`config.mk`:
```
export PLATFORM = asap7
export DESIGN_NAME = lock_ctrl_flat
export DESIGN_NICKNAME = d
export VERILOG_FILES = /design/src/rtl/lock_pkg.sv /design/src/rtl/lock_ctrl_if.sv /design/src/rtl/lock_timer.sv /design/src/rtl/lock_ctrl.sv /design/src/flat_wrapper.sv
export SDC_FILE = /design/constraint.sdc
export NUM_CORES = 1
export LEC_CHECK = 0
export BUFFER_PORTS_ARGS = -buffer_cell BUFx2_ASAP7_75t_R
export CELL_PAD_IN_SITES_DETAIL_PLACEMENT = 1
export CELL_PAD_IN_SITES_GLOBAL_PLACEMENT = 1
export CORE_MARGIN = 1.5
export CORE_UTILIZATION = 54
export CORNER = TC
export CTS_CLUSTER_DIAMETER = 8
export DETAILED_ROUTE_END_ITERATION = 8
export GPL_TIMING_DRIVEN = 0
export PLACE_DENSITY = 0.94
export SYNTH_ARGS = -nofsm -noshare
export SYNTH_HDL_FRONTEND = slang
export SYNTH_SLANG_ARGS = --single-unit
export TNS_END_PERCENT = 50
```
`constraint.sdc`:
```
# times in ps, capacitances in fF
create_clock -name clk -period 1050 [get_ports clk]
set_input_delay 157.5 -clock clk [delete_from_list [all_inputs] [get_ports clk]]
set_output_delay 157.5 -clock clk [all_outputs]
set_load 3 [all_outputs]
```
`src/rtl/lock_pkg.sv`:
```
// Shared types and constants for the combination-lock controller.
package lock_pkg;

    typedef enum logic [2:0] {
        ST_ENTRY   = 3'd0,
        ST_CHECK   = 3'd1,
        ST_OPEN    = 3'd2,
        ST_SETPW   = 3'd3,
        ST_LOCKOUT = 3'd4
    } state_t;

    localparam logic [3:0] KEY_STAR      = 4'd10;
    localparam logic [3:0] KEY_HASH      = 4'd11;
    localparam logic [3:0] KEY_DIGIT_MAX = 4'd9;

endpackage

```
`src/rtl/lock_ctrl_if.sv`:
```
// Key-event input and status/indicator outputs of the lock controller.
interface lock_ctrl_if #(
    parameter int PW_LEN = 4
);
    logic                  key_valid;
    logic [3:0]            key_code;
    logic                  unlocked;
    logic                  alarm;
    logic                  ok_pulse;
    logic                  err_pulse;
    logic [3:0]            entry_cnt;
    logic [PW_LEN*4-1:0]   entry_buf;
    logic [2:0]            st;

    modport master (
        output key_valid, key_code,
        input  unlocked, alarm, ok_pulse, err_pulse, entry_cnt, entry_buf, st
    );

    modport slave (
        input  key_valid, key_code,
        output unlocked, alarm, ok_pulse, err_pulse, entry_cnt, entry_buf, st
    );
endinterface

```
`src/rtl/lock_timer.sv`:
```
// 32-bit loadable down-counter; expire fires on the last counted cycle so a
// load of N gives a dwell of exactly N enabled cycles.
module lock_timer (
    input  logic        clk,
    input  logic        rst_n,
    input  logic        i_load,
    input  logic [31:0] i_load_val,
    input  logic        i_en,
    output logic        o_expire
);
    logic [31:0] r_cnt;

    always_ff @(posedge clk or negedge rst_n) begin
        if (!rst_n)
            r_cnt <= '0;
        else if (i_load)
            r_cnt <= i_load_val;
        else if (i_en && (r_cnt != '0))
            r_cnt <= r_cnt - 32'd1;
    end

    assign o_expire = i_en && (r_cnt == 32'd1);
endmodule

```
`src/rtl/lock_ctrl.sv`:
```
// Combination-lock sequencer: password entry, check, unlock, change, lockout.
//   state   | meaning
//   ENTRY   | collecting digits of a password attempt
//   CHECK   | one-cycle compare of the buffer against the stored password
//   OPEN    | lock open until '#' or idle timeout; '*' enters SETPW
//   SETPW   | lock open, collecting a new password
//   LOCKOUT | alarm raised after too many failures, all keys ignored
module lock_ctrl
    import lock_pkg::*;
#(
    parameter int                   PW_LEN         = 4,
    parameter logic [PW_LEN*4-1:0]  DEFAULT_PW     = 16'h1234,
    parameter int                   MAX_FAIL       = 3,
    parameter logic [31:0]          OPEN_CYCLES    = 32'd250_000_000,
    parameter logic [31:0]          LOCKOUT_CYCLES = 32'd500_000_000
) (
    input logic        clk,
    input logic        rst_n,
    lock_ctrl_if.slave bus
);
    localparam int BW = PW_LEN * 4;
    localparam int FW = $clog2(MAX_FAIL + 1);

    state_t          r_state, w_state_nx;
    logic [BW-1:0]   r_buf, w_buf_nx, r_pw, w_pw_nx, w_pushed;
    logic [3:0]      r_cnt, w_cnt_nx;
    logic [FW-1:0]   r_fail, w_fail_nx;
    logic            r_ok, w_ok_nx, r_err, w_err_nx;
    logic            w_digit, w_star, w_hash, w_full;
    logic            w_load, w_tmr_en, w_expire;
    logic [31:0]     w_load_val;

    assign w_digit  = bus.key_valid && (bus.key_code <= KEY_DIGIT_MAX);
    assign w_star   = bus.key_valid && (bus.key_code == KEY_STAR);
    assign w_hash   = bus.key_valid && (bus.key_code == KEY_HASH);
    assign w_full   = (r_cnt == 4'(PW_LEN));
    assign w_pushed = {r_buf[BW-5:0], bus.key_code};
    assign w_tmr_en = (r_state == ST_OPEN) || (r_state == ST_SETPW) || (r_state == ST_LOCKOUT);

    lock_timer u_timer (
        .clk        (clk),
        .rst_n      (rst_n),
        .i_load     (w_load),
        .i_load_val (w_load_val),
        .i_en       (w_tmr_en),
        .o_expire   (w_expire)
    );

    always_ff @(posedge clk or negedge rst_n) begin
        if (!rst_n) begin
            r_state <= ST_ENTRY;
            r_buf   <= '0;
            r_cnt   <= '0;
            r_pw    <= DEFAULT_PW;
            r_fail  <= '0;
            r_ok    <= 1'b0;
            r_err   <= 1'b0;
        end else begin
            r_state <= w_state_nx;
            r_buf   <= w_buf_nx;
            r_cnt   <= w_cnt_nx;
            r_pw    <= w_pw_nx;
            r_fail  <= w_fail_nx;
            r_ok    <= w_ok_nx;
            r_err   <= w_err_nx;
        end
    end

    always_comb begin
        w_state_nx = r_state;
        w_buf_nx   = r_buf;
        w_cnt_nx   = r_cnt;
        w_pw_nx    = r_pw;
        w_fail_nx  = r_fail;
        w_ok_nx    = 1'b0;
        w_err_nx   = 1'b0;
        w_load     = 1'b0;
        w_load_val = OPEN_CYCLES;
        case (r_state)
            ST_ENTRY: begin
                if (w_digit) begin
                    if (!w_full) begin
                        w_buf_nx = w_pushed;
                        w_cnt_nx = r_cnt + 4'd1;
                    end
                end else if (w_star) begin
                    w_buf_nx = '0;
                    w_cnt_nx = '0;
                end else if (w_hash) begin
                    if (w_full) begin
                        w_state_nx = ST_CHECK;
                    end else begin
                        w_err_nx = 1'b1;
                        w_buf_nx = '0;
                        w_cnt_nx = '0;
                    end
                end
            end
            ST_CHECK: begin
                w_buf_nx = '0;
                w_cnt_nx = '0;
                if (r_buf == r_pw) begin
                    w_ok_nx    = 1'b1;
                    w_fail_nx  = '0;
                    w_load     = 1'b1;
                    w_state_nx = ST_OPEN;
                end else begin
                    w_err_nx = 1'b1;
                    // Reaching the limit saturates the counter and starts lockout
                    if (r_fail >= FW'(MAX_FAIL - 1)) begin
                        w_fail_nx  = FW'(MAX_FAIL);
                        w_load     = 1'b1;
                        w_load_val = LOCKOUT_CYCLES;
                        w_state_nx = ST_LOCKOUT;
                    end else begin
                        w_fail_nx  = r_fail + FW'(1);
                        w_state_nx = ST_ENTRY;
                    end
                end
            end
            ST_OPEN: begin
                if (w_expire || w_hash) begin
                    w_state_nx = ST_ENTRY;
                end else if (w_star) begin
                    w_load     = 1'b1;
                    w_state_nx = ST_SETPW;
                end
            end
            ST_SETPW: begin
                if (w_expire) begin
                    w_state_nx = ST_ENTRY;
                    w_buf_nx   = '0;
                    w_cnt_nx   = '0;
                end else if (w_digit || w_star || w_hash) begin
                    w_load = 1'b1;
                    if (w_digit) begin
                        if (!w_full) begin
                            w_buf_nx = w_pushed;
                            w_cnt_nx = r_cnt + 4'd1;
                        end
                    end else begin
                        w_buf_nx = '0;
                        w_cnt_nx = '0;
                        if (w_star) begin
                            w_state_nx = ST_OPEN;
                        end else if (w_full) begin
                            w_pw_nx    = r_buf;
                            w_ok_nx    = 1'b1;
                            w_state_nx = ST_OPEN;
                        end else begin
                            w_err_nx = 1'b1;
                        end
                    end
                end
            end
            ST_LOCKOUT: begin
                if (w_expire) begin
                    w_fail_nx  = '0;
                    w_state_nx = ST_ENTRY;
                end
            end
            default: w_state_nx = ST_ENTRY;
        endcase
    end

    assign bus.unlocked  = (r_state == ST_OPEN) || (r_state == ST_SETPW);
    assign bus.alarm     = (r_state == ST_LOCKOUT);
    assign bus.ok_pulse  = r_ok;
    assign bus.err_pulse = r_err;
    assign bus.entry_cnt = r_cnt;
    assign bus.entry_buf = r_buf;
    assign bus.st        = r_state;
endmodule

```
`src/flat_wrapper.sv`:
```
// flat-port wrapper written by rule: the top's interface ports become plain ports
module lock_ctrl_flat import lock_pkg::*;
#(
    parameter int                   PW_LEN         = 4,
    parameter logic [PW_LEN*4-1:0]  DEFAULT_PW     = 16'h1234,
    parameter int                   MAX_FAIL       = 3,
    parameter logic [31:0]          OPEN_CYCLES    = 32'd250_000_000,
    parameter logic [31:0]          LOCKOUT_CYCLES = 32'd500_000_000
)
  (clk, rst_n, bus_key_valid, bus_key_code, bus_unlocked, bus_alarm, bus_ok_pulse, bus_err_pulse, bus_entry_cnt, bus_entry_buf, bus_st);
  lock_ctrl_if #(.PW_LEN(PW_LEN)) bus_i ();
  input logic clk;
  input logic rst_n;
  input wire logic [$bits(bus_i.key_valid)-1:0] bus_key_valid;
  input wire logic [$bits(bus_i.key_code)-1:0] bus_key_code;
  output wire logic [$bits(bus_i.unlocked)-1:0] bus_unlocked;
  output wire logic [$bits(bus_i.alarm)-1:0] bus_alarm;
  output wire logic [$bits(bus_i.ok_pulse)-1:0] bus_ok_pulse;
  output wire logic [$bits(bus_i.err_pulse)-1:0] bus_err_pulse;
  output wire logic [$bits(bus_i.entry_cnt)-1:0] bus_entry_cnt;
  output wire logic [$bits(bus_i.entry_buf)-1:0] bus_entry_buf;
  output wire logic [$bits(bus_i.st)-1:0] bus_st;
  assign bus_i.key_valid = bus_key_valid;
  assign bus_i.key_code = bus_key_code;
  assign bus_unlocked = bus_i.unlocked;
  assign bus_alarm = bus_i.alarm;
  assign bus_ok_pulse = bus_i.ok_pulse;
  assign bus_err_pulse = bus_i.err_pulse;
  assign bus_entry_cnt = bus_i.entry_cnt;
  assign bus_entry_buf = bus_i.entry_buf;
  assign bus_st = bus_i.st;
  lock_ctrl #(.PW_LEN(PW_LEN), .DEFAULT_PW(DEFAULT_PW), .MAX_FAIL(MAX_FAIL), .OPEN_CYCLES(OPEN_CYCLES), .LOCKOUT_CYCLES(LOCKOUT_CYCLES)) u_core (.clk(clk), .rst_n(rst_n), .bus(bus_i));
endmodule
```
==> results by group <==
Setup path
  • CP max FO: 6
  • WP data required: 893 ps
  • RR Endpoint: u_core.bus.entry_buf[9]$_DFFE_PN0P_
  • Critical path class: register to output port
  • CP endpoint kind: output port
  • End point of the critical path: bus_alarm
  • Crit path launch: u_core.bus.st[1]$_DFFE_PN0P_
  • Startpoint Class: register
  • R2r setup slk: about 630 ps
  • Cells on worst reg2reg path: 8
  • Worst flop-to-flop path startpoint: u_core.u_timer.r_cnt[19]$_DFFE_PN0P_
  • Worst EP arrival: 270 ps

Global routing
  • Number of global-route vias before repair: 4129
  • GR Util All Layers: 8.97%
  • Global route overflow: 0
  • First-pass GRT wire length: roughly 2100 µm
  • Largest net degree at the start of global routing: 31

CTS
  • Clock slew at reported path FFs: between 40 and 50 ps
  • # Post-CTS Setup Buffers: 0
  • Total CTS buffers: 9
  • Worst-Skew Late Latency: between 60 and 70 ps
  • CTS Root Cell: BUFx2
  • CTS Buffer Depth: 2
  • Clk sinks: 75
  • TritonCTS clock tree: built
  • H-tree depth: 3
  • CTS Hold Bufs: 0
  • Post-cts gate resize count: 0

Synth
  • Syn Area/Cell: 0.151 µm²
  • Post-Syn Area: roughly 61 µm²
  • Sequential share of the synthesized area: roughly 47%
  • Synth unique cells: 32
  • Yosys warning count: 1
  • Synth Instances: between 400 and 500
  • Seq cells post-synth: between 70 and 80

Placed design
  • GP Congestion: 0.538
  • Number of instances in the placed design: roughly 590
  • Post-DP HPWL: 975 µm
  • DP Worst Slack: 587 ps
  • Number of I/O port buffers: 33

Drt
  • Via Count: roughly 4300
  • DRT antenna net count: 0
  • DRC viols: 0
  • Routed length per instance: 2.15 µm
  • Post-Route WL: between 1000 and 1500 µm
  • DR vias/cell: 7.04
  • DR iter-0 viols: about 160
  • Initial DRT Pass Iterations: 3

Timing
  • Fin Setup TNS: 0 ps
  • Clock Skew: ~7.7 ps
  • Final period util: between 40% and 50%
  • Endpoints failing setup: 0
  • Slew @ Worst Pin: approximately 100 ps
  • RSZ-0062 raised after global routing: no
  • Max Clock Freq: 2340 MHz
  • Final Hold Fails: 0
  • Final Critical Period: between 400 and 500 ps
  • Fin. max-slew vios: 0
  • Hold Slack: roughly 58 ps
  • Setup ws final: slightly above 600 ps
  • Relative slew slack: roughly 68%

Final layout
  • # nets final: 531
  • Most frequent cells in the layout: DFFASRHQNx1, TIEHIx1, BUFx2
  • Layout area overhead: 16.6%
  • Antenna diodes: 0
  • Fin cells: roughly 610
  • Share of cells above drive strength 1: a little over a third

Floorplanning
  • Die ar.: approximately 190 µm²
  • IO Pins: 34
  • Die X: 13.6 µm
  • Starting density of the core: between 50% and 60%
  • Site Rows: 38
  • Core footprint: 109 µm²
  • DIE HEIGHT: between 10 and 15 µm

Pwr
  • Total power draw: about 380 µW
  • Leak: roughly 0.051 µW
  • Pwr dens: roughly 5300 mW/mm²
  • Worst VDD drop: roughly 1.7 mV

Worst hold path
  • Worst min path class: register to register
  • Hold path start: u_core.u_timer.r_cnt[31]$_DFFE_PN0P_

Run
  • Max capacitance violation total: 0

Status
  • Outcome: complete, no violations
Yosys cell counts:
cell type | count | area, µm²
BUFx2 | 7 | 0.510
NOR2x1 | 16 | 1.40
OA31x2 | 1 | 0.219
AND3x1 | 11 | 0.962
AOI22x1 | 1 | 0.146
AOI21x1 | 7 | 0.816
OR5x1 | 1 | 0.117
DFFASRHQNx1 | 75 | 28.4
NAND2x1 | 39 | 3.41
OA211x2 | 21 | 2.45
OAI21x1 | 7 | 0.816
OR4x1 | 6 | 0.612
AND5x1 | 4 | 0.467
AO32x1 | 1 | 0.117
AND5x2 | 2 | 0.583
TIEHIx1 | 1 | 0.0437
OR3x1 | 12 | 1.05
NOR3x1 | 2 | 0.321
INVx2 | 2 | 0.117
BUFx3 | 5 | 0.437
OA22x2 | 1 | 0.146
XOR2x2 | 21 | 3.37
AO21x1 | 26 | 2.27
OA21x2 | 27 | 2.76
AOI211x1 | 1 | 0.175
AND4x1 | 17 | 1.74
INVx1 | 41 | 1.79
NAND3x1 | 1 | 0.160
OR2x2 | 11 | 0.962
AND2x2 | 19 | 1.66
XNOR2x2 | 17 | 2.73
BUFx6f | 1 | 0.146
sequential cells by signal, indices dropped and copies added, names as in the netlist:
| name | count |
|---|---|
| u_core.u_timer.r_cnt | 32 |
| u_core.bus.st | 3 |
| u_core.bus.ok_pulse | 1 |
| u_core.bus.entry_buf | 16 |
| u_core.bus.err_pulse | 1 |
| u_core.r_fail | 2 |
| u_core.bus.entry_cnt | 4 |
| u_core.r_pw | 16 |
through the flow:
| stage | cell area, µm² | utilization (%) |
|---|---|---|
| after floorplan | 64.2 | - |
| after global placement | 68.8 | 63.3 |
| after detailed placement | 69.4 | 63.9 |
| after CTS | 71.0 | 65.4 |
| after global routing | 71.0 | 65.4 |
| final | 71.0 | 65.4 |
worst min-delay path by stage:
| stage | to | slack, ps | cells after the start |
|---|---|---|---|
| floorplan | u_core.u_timer.r_cnt[31]$_DFFE_PN0P_ | 54 | 1 |
| global placement | u_core.u_timer.r_cnt[31]$_DFFE_PN0P_ | 57 | 1 |
| detailed placement | u_core.u_timer.r_cnt[31]$_DFFE_PN0P_ | 59 | 1 |
| CTS | u_core.u_timer.r_cnt[31]$_DFFE_PN0P_ | 58 | 1 |
| global route | u_core.u_timer.r_cnt[31]$_DFFE_PN0P_ | 61 | 1 |
| finish | u_core.u_timer.r_cnt[31]$_DFFE_PN0P_ | 58 | 1 |
power by group:
part	internal, µW	total (µW)	switching [µW]
registers	107	132	24.7
logic	98.0	199	101
clock network	15.2	48.6	33.4
total	221	380	159
metal layers:
layer | vias to the layer above | track usage [%] | routed length, µm | share of wire [%]
M1 | 1536 | - | - | -
M6 | 0 | 0 | 0 | 0
M2 | 2458 | 20.8 | 490 | 38
M3 | 238 | 18.7 | 672 | 52
M5 | 0 | 2.27 | 23 | 1.8
M4 | 30 | 1.86 | 117 | 9.0
M7 | - | 0 | 0 | 0
area by class of cell:
cell class                      instances  area (µm²)
Fill cell                             828        37.5
Tap cell                               76        2.22
Timing Repair Buffer                   35        3.05
Clock buffer                           10       0.831
Inverter                               43        1.91
Tie cell                               75        3.28
Buffer                                 13        1.09
Sequential cell                        75        28.4
Clock inverter                          6       0.787
Multi-Input combinational cell        272        29.5
kinds of logic (layout without fill, tap and decap cells):
logic type / after synthesis / in the layout / share of synthesized area (%)
AOI/OAI and AO/OA: 93 / 93 / 16.3
xor gates and xnor gates: 38 / 38 / 10.0
buffers and inverters: 56 / 107 / 4.93
DFF: 75 / 75 / 46.7
other: 1 / 75 / 0.0718
and+or+nand+nor: 141 / 141 / 22.1
critical path, stage by stage, from the launching register on:
cell and delay (ps):
DFFASRHQNx1 85, INVx2 22, OR3x1 48, INVx1 19, BUFx2 27
No activity file was read; power rests on OpenSTA's default activity.
